<file path="src/rtl/mem_access_unit_pkg.sv">
`default_nettype none
// +----------------------------------------------------------------------------+
// | mem_access_unit_pkg                                                        |
// | Shared types and helpers for the memory access stage: access kind, FSM     |
// | state encoding, funct3 size codes, alignment check and byte-enable decode. |
// | Revision: 1.0 - initial release                                            |
// +----------------------------------------------------------------------------+
package mem_access_unit_pkg;

  typedef enum logic [1:0] {
    FETCH = 2'd0,
    LOAD  = 2'd1,
    STORE = 2'd2
  } access_kind_e;

  typedef enum logic [0:0] {
    IDLE = 1'b0,
    BUSY = 1'b1
  } state_e;

  localparam logic [2:0] F3_B  = 3'b000;
  localparam logic [2:0] F3_H  = 3'b001;
  localparam logic [2:0] F3_W  = 3'b010;
  localparam logic [2:0] F3_BU = 3'b100;
  localparam logic [2:0] F3_HU = 3'b101;

  // Size decode from funct3: bit 1 set means word (covers 010/011/110/111),
  // otherwise bit 0 selects half versus byte.
  function automatic logic addr_aligned(input access_kind_e kind,
                                        input logic [2:0]   f3,
                                        input logic [1:0]   off);
    logic ok;
    if (kind == FETCH || f3[1]) ok = (off == 2'b00);
    else if (f3[0])             ok = ~off[0];
    else                        ok = 1'b1;
    return ok;
  endfunction

  function automatic logic [3:0] byte_enable(input access_kind_e kind,
                                             input logic [2:0]   f3,
                                             input logic [1:0]   off);
    logic [3:0] be;
    if (kind == FETCH || f3[1]) be = 4'b1111;
    else if (f3[0])             be = 4'b0011 << {off[1], 1'b0};
    else                        be = 4'b0001 << off;
    return be;
  endfunction

endpackage
`default_nettype wire

</file>
<file path="src/rtl/mem_access_unit_load_extend.sv">
`default_nettype none
// +----------------------------------------------------------------------------+
// | mem_access_unit_load_extend                                                |
// | Selects the addressed byte/half lane of a bus read word and sign- or       |
// | zero-extends it according to funct3. Purely combinational.                |
// | Ports: rdata_i  - bus read word                                            |
// |        off_i    - byte offset within the word (addr[1:0])                 |
// |        funct3_i - load size/sign code                                     |
// |        data_o   - extended load result                                    |
// | Revision: 1.0 - initial release                                            |
// +----------------------------------------------------------------------------+
module mem_access_unit_load_extend
  import mem_access_unit_pkg::*;
#(
  parameter int XLEN = 32
) (
  input  logic [XLEN-1:0] rdata_i,
  input  logic [1:0]      off_i,
  input  logic [2:0]      funct3_i,
  output logic [XLEN-1:0] data_o
);

  logic [XLEN-1:0] w_lane;

  always_comb begin
    w_lane = rdata_i >> {off_i, 3'b000};
    case (funct3_i)
      F3_B:    data_o = {{(XLEN-8){w_lane[7]}},   w_lane[7:0]};
      F3_BU:   data_o = {{(XLEN-8){1'b0}},        w_lane[7:0]};
      F3_H:    data_o = {{(XLEN-16){w_lane[15]}}, w_lane[15:0]};
      F3_HU:   data_o = {{(XLEN-16){1'b0}},       w_lane[15:0]};
      F3_W:    data_o = w_lane;
      default: data_o = w_lane;
    endcase
  end

endmodule
`default_nettype wire

</file>
<file path="src/rtl/mem_access_unit.sv">
`default_nettype none
// +----------------------------------------------------------------------------+
// | mem_access_unit                                                            |
// | Memory-side stage behind the multicycle control FSM. Runs one handshaked   |
// | bus access per IRWrite/AddrSrc request, latches fetched instructions into  |
// | IR/OldPC and extended load data into Data, and stalls the control FSM      |
// | until the access completes, is dropped (misaligned) or times out.          |
// | Ports: clk, reset (async, active-high)                                     |
// |        ir_write_i/addr_src_i/mem_write_i/funct3_i - request strobes        |
// |        pc_i/alu_result_i/write_data_i             - address and store data|
// |        mem_*_o/mem_rdata_i/mem_ack_i               - word-wide memory bus  |
// |        instr_o/old_pc_o/data_o                     - architectural regs    |
// |        stall_o/misaligned_o/bus_error_o            - status to control     |
// | Revision: 1.0 - initial release                                            |
// +----------------------------------------------------------------------------+
module mem_access_unit
  import mem_access_unit_pkg::*;
#(
  parameter int XLEN    = 32,
  parameter int TIMEOUT = 15
) (
  input  logic            clk,
  input  logic            reset,
  input  logic            ir_write_i,
  input  logic            addr_src_i,
  input  logic            mem_write_i,
  input  logic [2:0]      funct3_i,
  input  logic [XLEN-1:0] pc_i,
  input  logic [XLEN-1:0] alu_result_i,
  input  logic [XLEN-1:0] write_data_i,
  output logic            mem_req_o,
  output logic            mem_we_o,
  output logic [XLEN-1:0] mem_addr_o,
  output logic [3:0]      mem_be_o,
  output logic [XLEN-1:0] mem_wdata_o,
  input  logic [XLEN-1:0] mem_rdata_i,
  input  logic            mem_ack_i,
  output logic [XLEN-1:0] instr_o,
  output logic [XLEN-1:0] old_pc_o,
  output logic [XLEN-1:0] data_o,
  output logic            stall_o,
  output logic            misaligned_o,
  output logic            bus_error_o
);

  logic            w_start;
  access_kind_e    w_kind;
  logic [XLEN-1:0] w_addr;
  logic            w_aligned;
  logic [3:0]      w_be;
  logic [XLEN-1:0] w_wdata;
  logic [XLEN-1:0] w_load_data;

  state_e          state_q;
  access_kind_e    kind_q;
  logic [2:0]      f3_q;
  logic [1:0]      off_q;
  logic [XLEN-1:0] pc_q;
  logic [7:0]      cnt_q;
  logic            mem_req_q;
  logic            mem_we_q;
  logic [XLEN-1:0] mem_addr_q;
  logic [3:0]      mem_be_q;
  logic [XLEN-1:0] mem_wdata_q;
  logic [XLEN-1:0] instr_q;
  logic [XLEN-1:0] old_pc_q;
  logic [XLEN-1:0] data_q;
  logic            misaligned_q;
  logic            bus_error_q;

  // Request decode; a fetch wins when both strobes are present.
  always_comb begin
    w_start = ir_write_i | addr_src_i;
    if (ir_write_i)       w_kind = FETCH;
    else if (mem_write_i) w_kind = STORE;
    else                  w_kind = LOAD;
    w_addr    = ir_write_i ? pc_i : alu_result_i;
    w_aligned = addr_aligned(w_kind, funct3_i, w_addr[1:0]);
    w_be      = byte_enable(w_kind, funct3_i, w_addr[1:0]);
    // Store data is replicated into every lane so the byte enables alone
    // select what the memory writes.
    w_wdata = '0;
    if (w_kind == STORE) begin
      if (funct3_i[1])      w_wdata = write_data_i;
      else if (funct3_i[0]) w_wdata = {(XLEN/16){write_data_i[15:0]}};
      else                  w_wdata = {(XLEN/8){write_data_i[7:0]}};
    end
  end

  mem_access_unit_load_extend #(
    .XLEN(XLEN)
  ) u_load_extend (
    .rdata_i  (mem_rdata_i),
    .off_i    (off_q),
    .funct3_i (f3_q),
    .data_o   (w_load_data)
  );

  always_ff @(posedge clk or posedge reset) begin
    if (reset) begin
      state_q      <= IDLE;
      kind_q       <= FETCH;
      f3_q         <= '0;
      off_q        <= '0;
      pc_q         <= '0;
      cnt_q        <= '0;
      mem_req_q    <= 1'b0;
      mem_we_q     <= 1'b0;
      mem_addr_q   <= '0;
      mem_be_q     <= '0;
      mem_wdata_q  <= '0;
      instr_q      <= '0;
      old_pc_q     <= '0;
      data_q       <= '0;
      misaligned_q <= 1'b0;
      bus_error_q  <= 1'b0;
    end else begin
      misaligned_q <= 1'b0;
      bus_error_q  <= 1'b0;
      case (state_q)
        IDLE: begin
          if (w_start) begin
            if (w_aligned) begin
              state_q     <= BUSY;
              kind_q      <= w_kind;
              f3_q        <= funct3_i;
              off_q       <= w_addr[1:0];
              pc_q        <= pc_i;
              cnt_q       <= '0;
              mem_req_q   <= 1'b1;
              mem_we_q    <= (w_kind == STORE);
              mem_addr_q  <= {w_addr[XLEN-1:2], 2'b00};
              mem_be_q    <= w_be;
              mem_wdata_q <= w_wdata;
            end else begin
              misaligned_q <= 1'b1;
            end
          end
        end
        BUSY: begin
          if (mem_ack_i) begin
            state_q   <= IDLE;
            mem_req_q <= 1'b0;
            mem_we_q  <= 1'b0;
            case (kind_q)
              FETCH: begin
                instr_q  <= mem_rdata_i;
                old_pc_q <= pc_q;
              end
              LOAD:    data_q <= w_load_data;
              default: ;
            endcase
          end else if (cnt_q == 8'(TIMEOUT - 1)) begin
            state_q     <= IDLE;
            mem_req_q   <= 1'b0;
            mem_we_q    <= 1'b0;
            bus_error_q <= 1'b1;
          end else begin
            cnt_q <= cnt_q + 8'd1;
          end
        end
        default: state_q <= IDLE;
      endcase
    end
  end

  // Combinational so the control FSM advances on the same edge that
  // captures the returned data.
  assign stall_o = ((state_q == IDLE) & w_start & w_aligned)
                 | ((state_q == BUSY) & ~mem_ack_i);

  assign mem_req_o    = mem_req_q;
  assign mem_we_o     = mem_we_q;
  assign mem_addr_o   = mem_addr_q;
  assign mem_be_o     = mem_be_q;
  assign mem_wdata_o  = mem_wdata_q;
  assign instr_o      = instr_q;
  assign old_pc_o     = old_pc_q;
  assign data_o       = data_q;
  assign misaligned_o = misaligned_q;
  assign bus_error_o  = bus_error_q;

endmodule
`default_nettype wire

</file>
<file path="config.mk">
export PLATFORM = ihp-sg13g2
export DESIGN_NAME = mem_access_unit
export DESIGN_NICKNAME = d
export VERILOG_FILES = /design/src/rtl/mem_access_unit_pkg.sv /design/src/rtl/mem_access_unit_load_extend.sv /design/src/rtl/mem_access_unit.sv
export SDC_FILE = /design/constraint.sdc
export NUM_CORES = 1
export LEC_CHECK = 0
export ABC_AREA = 1
export BUFFER_PORTS_ARGS = -buffer_cell sg13g2_buf_4
export CORE_MARGIN = 22
export CORE_UTILIZATION = 48
export DETAILED_ROUTE_END_ITERATION = 10
export PLACE_DENSITY_LB_ADDON = 0.08
export RECOVER_POWER = 100
export SLEW_MARGIN = 20
export SYNTH_ARGS = -nofsm -noshare
export SYNTH_HDL_FRONTEND = slang
export SYNTH_SLANG_ARGS = --single-unit
</file>
<file path="constraint.sdc">
create_clock -name clk -period 14.5 [get_ports clk]
set_input_delay 2.9 -clock clk [delete_from_list [all_inputs] [get_ports clk]]
set_output_delay 2.9 -clock clk [all_outputs]
set_load 0.02 [all_outputs]
</file>
==> impl_metrics.ini, run 1 <==
[power_and_ir_drop]
seq_power_share = 0.537
ir_drop_v = 0.00104
combinational_power_share = 0.259
power.leakage_uw = 1.06
power_switching_share = 0.269
p_int_uw = 1680
totalPowerFinal_uw = 2300
power_density_mw_per_mm2 = 102
power_switching_uw = 618
pwr-share-clk = 0.204

[setup_path]
crit-reg2reg-capture = pc_q[10]
ff2ff_path_depth = 10
critical_path_peak_fanout = 7
worst_setup_startpoint = ir_write_i
worst_r2r_startpoint = state_q
timing.critical_path.arrival_ns = 4.24
worstSetupPathType = in -> out
r2r_slack_ns = 12.32
crit_path_end = stall_o
setup.worst_path.end_class = primary output
crit_required_ns = 11.60
cp-start-kind = primary input

[logic_synthesis]
synth.avg_cell_area_sq_um = 17.7
synth_cell_type_count = 28
synthDominantAreaCellType = sg13g2_dfrbpq_1
cells_after_synth = 1019
ys_ff_latch = 214
synth-warning-count = 1
netlist_area_sq_mm = 0.0180
synthTopCellsByArea = sg13g2_dfrbpq_1 (58%), sg13g2_mux2_1 (7.9%), sg13g2_o21ai_1 (6.8%)
postSynth.topFlopCell = sg13g2_dfrbpq_1
synth_sequential_area_ratio = 0.582
netlist.area_leader.share = 0.582

[cells_and_area]
fill_cells = 1971
area_growth_pct = 25.6
mostFrequentLayoutCells = sg13g2_buf_1 (287), sg13g2_dfrbpq_1 (214), sg13g2_nand2_1 (137)
stdcell_count = 1411
multi_input_gate_area_in_the_final_layout_sq_mm = 0.00616
final_common_cell = sg13g2_buf_1
utilization = 0.607
seqCellArea_sq_mm = 0.0105
antenna_cells_inserted = 0
post_route_cells_drive_above_1_share = 0.124
fin_nets = 1548

[route]
routed_wl_microns = 42000
avgViaCountPerCell = 5.74
post_drt_wl_per_cell_microns = 29.7
final_routed_drc_violation_total = 0
initialDrtViolationCount = 360
drt_first_pass_iters = 4
remaining_number_of_nets_flagged_by_the_antenna_check_after_routing = 0
dr_total_vias = 8099

[clock_tree]
max-clock-path-buffers = 3
tritoncts = done
clkTransAtPathRegs_ns = 0.03
cts_resized = 0
clock_sinks = 214
cts_hold_buf = 0
clock_latency_ns = 0.30
htree_levels = 2
numCtsBuffers = 32
cts_root_buf = sg13g2_buf_8
postCtsSetupRepairBufs = 0

[floorplanning]
die_h_microns = 238
die_area_sq_mm = 0.0565
die_w_microns = 238
initial_standard_cell_utilization_of_the_core = 0.483
floorplan.io_pins = 306
rows = 51
taps = 0
core_area_sq_mm = 0.0373

[grt]
via_count_of_the_first_global_routing_pass = 8575
grt_antenna_before_repair = 0
global_route_wire_length_before_repair_microns = 62900
congestion_overflow_gr = 0
track_usage = 0.0962
grt_max_degree = 9

[job]
cap_violations = 0

[sta]
tightest_slew_ns = 0.330
holdWs_ns = 0.281
final_max_slew_viol_count = 0
rsz0062_at_grt = no
timing.final.crit_share = 0.493
fin_crit_ns = 7.14
finClkSkew_ns = 0.00603
timing.setup.tns_ns = 0
fmaxAchievable_mhz = 140
max_fanout_violation_count = 0
timing.max_slew.rel_slack = 0.868
setup_violations = 0
timing.final.hold_violations = 0

[placement]
numPortBuffers = 303
dp_hpwl_microns = 35000
place_inst = 1377
place.gp.congestion = 0.605

[hold_path]
worst_hold_path_type = reg -> reg
worst_hold_path.num_cells = 2

[status]
status = completed
-- kinds of logic (layout without fill, tap and decap cells) --
logic type	after synthesis	in the layout	share of synthesized area
AO/OA/AOI/OAI	246	246	0.125
buffers and inverters	161	552	0.0745
flip-flops	214	214	0.582
multiplexers	78	78	0.0786
other	1	2	0.000403
AND/OR/NAND/NOR	319	319	0.139
-- area by class of cell --
| class | count | area share |
|---|---|---|
| clock buffers | 33 | 0.0613 |
| repair buffers | 422 | 0.179 |
| multi-input cells | 643 | 0.272 |
| inverters | 96 | 0.0234 |
| tie cells | 2 | 0.000641 |
| clock inverters | 1 | 0.000321 |
| flip-flops and latches | 214 | 0.463 |
-- synth_stat cells, types with 2 or more instances --
cell type / n
sg13g2_a21o_1: 2
sg13g2_a21oi_1: 100
sg13g2_a22oi_1: 8
sg13g2_and2_1: 8
sg13g2_buf_1: 22
sg13g2_buf_2: 17
sg13g2_buf_4: 14
sg13g2_buf_8: 12
sg13g2_dfrbpq_1: 214
sg13g2_inv_1: 91
sg13g2_inv_2: 2
sg13g2_inv_4: 3
sg13g2_mux2_1: 78
sg13g2_nand2_1: 133
sg13g2_nand2_2: 7
sg13g2_nand2b_1: 33
sg13g2_nand3_1: 21
sg13g2_nand4_1: 2
sg13g2_nor2_1: 97
sg13g2_nor2_2: 2
sg13g2_nor2b_1: 8
sg13g2_nor3_1: 4
sg13g2_o21ai_1: 136
-- registers in the layout (all words and copies together) (netlist names), 2 cells and up --
name         flops
data_o          32
instr_o         32
mem_wdata_o     32
old_pc_o        32
pc_q            32
mem_addr_o      30
cnt_q            8
mem_be_o         4
f3_q             3
kind_q           2
off_q            2
-- power by group through the flow --
stage,registers (uW),logic (uW),clock network [uW]
after floorplan,1340,282,0
after global placement,1250,716,0
after detailed placement,1250,725,0
after CTS,1250,727,475
after global routing,1260,656,492
final,1230,595,470
-- worst min-delay path by stage --
stage | slack (ns) | startpoint | endpoint
finish | 0.28 | data_o[18] | data_o[18]
global route | 0.30 | old_pc_o[31] | old_pc_o[31]
CTS | 0.29 | data_o[18] | data_o[18]
detailed placement | 0.28 | data_o[18] | data_o[18]
global placement | 0.28 | old_pc_o[31] | old_pc_o[31]
floorplan | 0.27 | cnt_q[7] | cnt_q[7]
-- critical path, stage by stage --
cell and delay, ns:
sg13g2_buf_1 0.17, sg13g2_inv_1 0.16, sg13g2_buf_1 0.14, sg13g2_nand2_1 0.05
sg13g2_nand2_1 0.11, sg13g2_nand2_1 0.10, sg13g2_nand2_1 0.09, sg13g2_nor2_1 0.27
sg13g2_inv_4 0.06, sg13g2_nand2_1 0.04, sg13g2_buf_1 0.14
-- routing by layer --
layer	up-vias	track usage	wire length (microns)
Metal5	-	0	13
Metal4	2	0	878
Metal3	97	0.161	19900
Metal2	3704	0.231	21200
Metal1	4296	-	-
-- metrics by stage --
stage / worst slack (ns) / cell area, sq um
floorplan: 7.77 / 18000
global placement: 7.84 / 22500
detailed placement: 7.79 / 22500
CTS: 7.79 / 23900
global route: 7.13 / 22600
finish: 7.36 / 22600
No activity file was read; power rests on OpenSTA's default activity.
==> run 2, diff against run 1 <==
==> constraint.sdc (replaced) <==
create_clock -name clk -period 7.3 [get_ports clk]
set_input_delay 1.46 -clock clk [delete_from_list [all_inputs] [get_ports clk]]
set_output_delay 1.46 -clock clk [all_outputs]
set_load 0.02 [all_outputs]
==> impl_metrics.ini, run 2 (same netlist as run 1, synthesis figures left out) <==
[route]
dr_total_vias = 8008
initialDrtViolationCount = 282
final_routed_drc_violation_total = 0
avgViaCountPerCell = 5.68
routed_wl_microns = 42100
post_drt_wl_per_cell_microns = 29.8
remaining_number_of_nets_flagged_by_the_antenna_check_after_routing = 0
drt_first_pass_iters = 4

[sta]
finClkSkew_ns = 0.00919
holdWs_ns = 0.284
final_max_slew_viol_count = 0
fin_crit_ns = 4.41
tightest_slew_ns = 0.342
timing.setup.tns_ns = 0
fmaxAchievable_mhz = 227
max_fanout_violation_count = 0
timing.final.crit_share = 0.604
rsz0062_at_grt = no
setup_violations = 0
timing.final.hold_violations = 0
timing.max_slew.rel_slack = 0.863

[floorplanning]
die_h_microns = 238
die_w_microns = 238
core_area_sq_mm = 0.0373
rows = 51
taps = 0
die_area_sq_mm = 0.0565
floorplan.io_pins = 306
initial_standard_cell_utilization_of_the_core = 0.483

[grt]
grt_metal4_usage = 0.00352
grt_antenna_before_repair = 0
gr-usage-metal3 = 0.164
global_route_wire_length_before_repair_microns = 63000
grt.busiest_layer = Metal2
global_route.usage.metal2 = 0.225
track_usage = 0.0965
grt_max_degree = 9
via_count_of_the_first_global_routing_pass = 8621
congestion_overflow_gr = 0

[cells_and_area]
final_area_sq_mm = 0.0226
post_route_cells_drive_above_1_share = 0.124
mostFrequentLayoutCells = sg13g2_buf_1 (286), sg13g2_dfrbpq_1 (214), sg13g2_nand2_1 (137)
area_growth_pct = 25.6
final_common_cell = sg13g2_buf_1
antenna_cells_inserted = 0
fin_nets = 1547

[setup_path]
critical_path_peak_fanout = 8
cp-start-kind = primary input
worstSetupPathType = in -> out
crit_required_ns = 5.84
setup.worst_path.end_class = primary output
timing.critical_path.arrival_ns = 2.95

[power_and_ir_drop]
power.leakage_uw = 1.06
p_int_uw = 3330
ir_drop_v = 0.00250
totalPowerFinal_uw = 4570
seq_power_share = 0.537
power_switching_uw = 1230
power_switching_share = 0.269
pwr-share-clk = 0.204
power_density_mw_per_mm2 = 202
combinational_power_share = 0.259

[status]
status = completed

[clock_tree]
postCtsSetupRepairBufs = 0
clock_sinks = 214
numCtsBuffers = 32
cts_resized = 0
clkTransAtPathRegs_ns = 0.03
cts_hold_buf = 0
clock_latency_ns = 0.30
max-clock-path-buffers = 3
htree_levels = 2
cts_root_buf = sg13g2_buf_8
tritoncts = done

[job]
cap_violations = 0

[placement]
numPortBuffers = 303
place.gp.congestion = 0.606
dp_hpwl_microns = 35200
placed_area_sq_mm = 0.0225

[hold_path]
worst_hold_path_type = reg -> reg
-- run 2: cell types whose count changed in the layout (fill, tap and decap cells not counted), sizes merged --
cell and change:
buf -1
-- run 2: worst max-delay path: stages --
cell,delay [ns]
sg13g2_buf_1,0.16
sg13g2_inv_1,0.16
sg13g2_buf_1,0.17
sg13g2_nand2_1,0.06
sg13g2_nand2_1,0.12
sg13g2_nand2_1,0.10
sg13g2_nand2_1,0.08
sg13g2_nor2_1,0.22
sg13g2_inv_1,0.20
sg13g2_nand2_1,0.08
sg13g2_buf_1,0.15
-- run 2: cell type report --
type	count	area, sq um
fill	1989	14700
clock buffer	33	1390
clock inverter	1	7.26
tie	2	14.5
sequential	214	10500
multi-input combinational	643	6160
timing repair buffer	421	4040
inverter	96	530
-- run 2: stage by stage --
step / setup WS (ns) / cells / utilization
2_1_floorplan: 2.01 / 1020 / -
3_3_place_gp: 3.44 / 1376 / 0.603
3_5_place_dp: 3.40 / 1376 / 0.603
4_1_cts: 3.38 / 1410 / 0.640
5_1_grt: 2.70 / 1410 / 0.607
6_report: 2.89 / 1410 / 0.607
-- run 2: worst paths after layout --
kind / slack (ns) / endpoint / from / depth (start not counted)
worst max-delay path: 2.89 / stall_o / ir_write_i / 11
worst min-delay path: 0.28 / data_o[17] / data_o[17] / 2
worst max register to register: 5.32 / pc_q[2] / state_q / 9
worst min register to register: 0.28 / data_o[17] / data_o[17] / 2
max in group asynchronous: 4.54 / pc_q[0] / reset / 7
min in group asynchronous: 1.59 / instr_o[22] / reset / 2
-- run 2: power by group through the flow --
stage                     clock, uW  combinational (uW)  sequential (uW)
final                           931                1180             2450
after detailed placement          0                1440             2490
after global placement            0                1430             2490
after global routing            978                1300             2500
after floorplan                   0                 560             2660
after CTS                       939                1440             2480
-- run 2: routing by layer --
metal / vias to the layer above / wire length [microns]
Metal4: 0 / 661
Metal5: - / 0
Metal1: 4296 / -
Metal3: 75 / 20000
Metal2: 3637 / 21400
==> run 3, diff against run 2 <==
--- a/config.mk
+++ b/config.mk
@@ -5,7 +5,7 @@
 export SDC_FILE = /design/constraint.sdc
 export NUM_CORES = 1
 export LEC_CHECK = 0
-export ABC_AREA = 1
+export ABC_AREA = 0
 export BUFFER_PORTS_ARGS = -buffer_cell sg13g2_buf_4
 export CORE_MARGIN = 22
 export CORE_UTILIZATION = 48
==> constraint.sdc (replaced) <==
create_clock -name clk -period 3.75 [get_ports clk]
set_input_delay 0.75 -clock clk [delete_from_list [all_inputs] [get_ports clk]]
set_output_delay 0.75 -clock clk [all_outputs]
set_load 0.02 [all_outputs]
==> impl_metrics.ini, run 3 <==
[status]
status = completed

[grt]
grt_max_degree = 9
grt_metal4_usage = 0.000712
congestion_overflow_gr = 0
grt_antenna_before_repair = 0
grt.busiest_layer = Metal2
via_count_of_the_first_global_routing_pass = 8123
gr-usage-metal3 = 0.160
track_usage = 0.0968
global_route.usage.metal2 = 0.235
global_route_wire_length_before_repair_microns = 61100

[sta]
timing.final.hold_violations = 0
timing.final.crit_share = 0.680
tightest_slew_ns = 0.683
finClkSkew_ns = 0.0126
timing.setup.tns_ns = 0
setup_violations = 0
fin_crit_ns = 2.55
timing.max_slew.rel_slack = 0.728
rsz0062_at_grt = no
fmaxAchievable_mhz = 392
holdWs_ns = 0.280
final_max_slew_viol_count = 0
max_fanout_violation_count = 0

[floorplanning]
floorplan.io_pins = 306
rows = 50
taps = 0
die_w_microns = 237
core_area_sq_mm = 0.0364
initial_standard_cell_utilization_of_the_core = 0.490
die_area_sq_mm = 0.0561
die_h_microns = 237

[placement]
numPortBuffers = 303
place.gp.congestion = 0.573
dp_hpwl_microns = 34700

[clock_tree]
clkTransAtPathRegs_ns = 0.02
clock_latency_ns = 0.30
numCtsBuffers = 32
cts_hold_buf = 0
cts_root_buf = sg13g2_buf_8
max-clock-path-buffers = 3
tritoncts = done
clock_sinks = 214
postCtsSetupRepairBufs = 0
cts_resized = 0
htree_levels = 2

[logic_synthesis]
ys_ff_latch = 214
netlist_area_sq_mm = 0.0178
synth.cells.most_frequent = sg13g2_dfrbpq_1 (214), sg13g2_mux2_1 (137), sg13g2_nor2b_1 (73)
postSynth.topFlopCell = sg13g2_dfrbpq_1
synthTopCellsByArea = sg13g2_dfrbpq_1 (59%), sg13g2_mux2_1 (14%), sg13g2_nor2b_1 (3.7%)
synth_sequential_area_ratio = 0.588
synth.avg_cell_area_sq_um = 20.6
synth_cell_type_count = 30
cells_after_synth = 865
synth-warning-count = 1
synthDominantAreaCellType = sg13g2_dfrbpq_1
netlist.area_leader.share = 0.588
yosysMostFrequentCell = sg13g2_dfrbpq_1

[route]
dr_total_vias = 7460
post_drt_wl_per_cell_microns = 33.5
routed_wl_microns = 41900
final_routed_drc_violation_total = 0
remaining_number_of_nets_flagged_by_the_antenna_check_after_routing = 0
initialDrtViolationCount = 300
avgViaCountPerCell = 5.96
drt_first_pass_iters = 4

[setup_path]
worst_path_largest_cell_delay_ns = 0.21
worstSetupPathType = in -> out
crit_path_cell_trace = buf_1 -> buf_1 -> mux2_1 -> o21ai_1 -> nand3_1 -> nand2_1 -> buf_1
cp-start-kind = primary input
setup.worst_path.end_class = primary output
critical_path_peak_fanout = 8
crit_required_ns = 3.00
timing.critical_path.arrival_ns = 1.80
crit_slowest_cell = sg13g2_mux2_1
worst_path_dominant_cell_family = buffers and inverters
cpMostUsedCell = sg13g2_buf_1
critical_path.n_buffers_inverters = 3

[cells_and_area]
post_route_cells_drive_above_1_share = 0.134
final_common_cell = sg13g2_buf_1
mostFrequentLayoutCells = sg13g2_buf_1 (284), sg13g2_dfrbpq_1 (214), sg13g2_mux2_1 (137)
area_growth_pct = 25.6
fin_nets = 1388
antenna_cells_inserted = 0

[hold_path]
worst_hold_path_type = reg -> reg

[job]
cap_violations = 0

[power_and_ir_drop]
power.leakage_uw = 1.04
power_density_mw_per_mm2 = 394
ir_drop_v = 0.00401
[run 3: where the power goes]
group / internal, uW / total (uW) / switching [uW]
clock network: 1180 / 1830 / 648
registers: 4440 / 4790 / 347
logic: 957 / 2220 / 1260
total: 6580 / 8840 / 2260
[run 3: final cells by class]
| cell class | instances | area [sq um] |
|---|---|---|
| multi-input combinational | 556 | 6350 |
| timing repair buffer | 418 | 4010 |
| clock buffer | 33 | 1390 |
| inverter | 27 | 147 |
| clock inverter | 1 | 7.26 |
| fill | 1829 | 14000 |
| tie | 2 | 14.5 |
| sequential | 214 | 10500 |
[run 3: routing by layer]
layer | share of wire | vias to the layer above | wire length [microns]
Metal1 | - | 3949 | -
Metal2 | 0.52 | 3447 | 21900
Metal3 | 0.46 | 64 | 19300
Metal4 | 0.014 | 0 | 607
Metal5 | 0 | - | 0
[run 3: cell families after synthesis]
group / synth area share
AOI/OAI and AO/OA: 0.0952
buffers and inverters: 0.0508
DFF: 0.588
muxes: 0.142
other: 0.000407
and+or+nand+nor: 0.124
[run 3: path summary, 6_finish.rpt]
path | startpoint | to | slack [ns] | depth (start not counted)
min | mem_addr_o[3] | mem_addr_o[3] | 0.28 | 2
max in group asynchronous | reset | pc_q[23] | 1.77 | 6
max | ir_write_i | stall_o | 1.20 | 7
min in group asynchronous | reset | instr_o[23] | 0.95 | 2
min reg2reg | mem_addr_o[3] | mem_addr_o[3] | 0.28 | 2
max reg2reg | state_q | old_pc_o[18] | 1.92 | 5
[run 3: through the flow]
step / power, uW / cells / worst slack [ns] / instance area [sq um] / util
after floorplan: 6220 / 866 / 0.954 / 17800 / -
after global placement: 7530 / 1217 / 1.14 / 22300 / 0.614
after detailed placement: 7570 / 1217 / 1.07 / 22300 / 0.614
after CTS: 9410 / 1251 / 1.26 / 23700 / 0.652
after global routing: 9220 / 1251 / 1.08 / 22400 / 0.616
final: 8840 / 1251 / 1.20 / 22400 / 0.616
[run 3: worst min-delay path: cells and delay by family (launching register included)]
family | cells | cell delay [ns]
AO/OA/AOI/OAI | 1 | 0.04
flip-flops | 1 | 0.17
AND/OR/NAND/NOR | 1 | 0.04
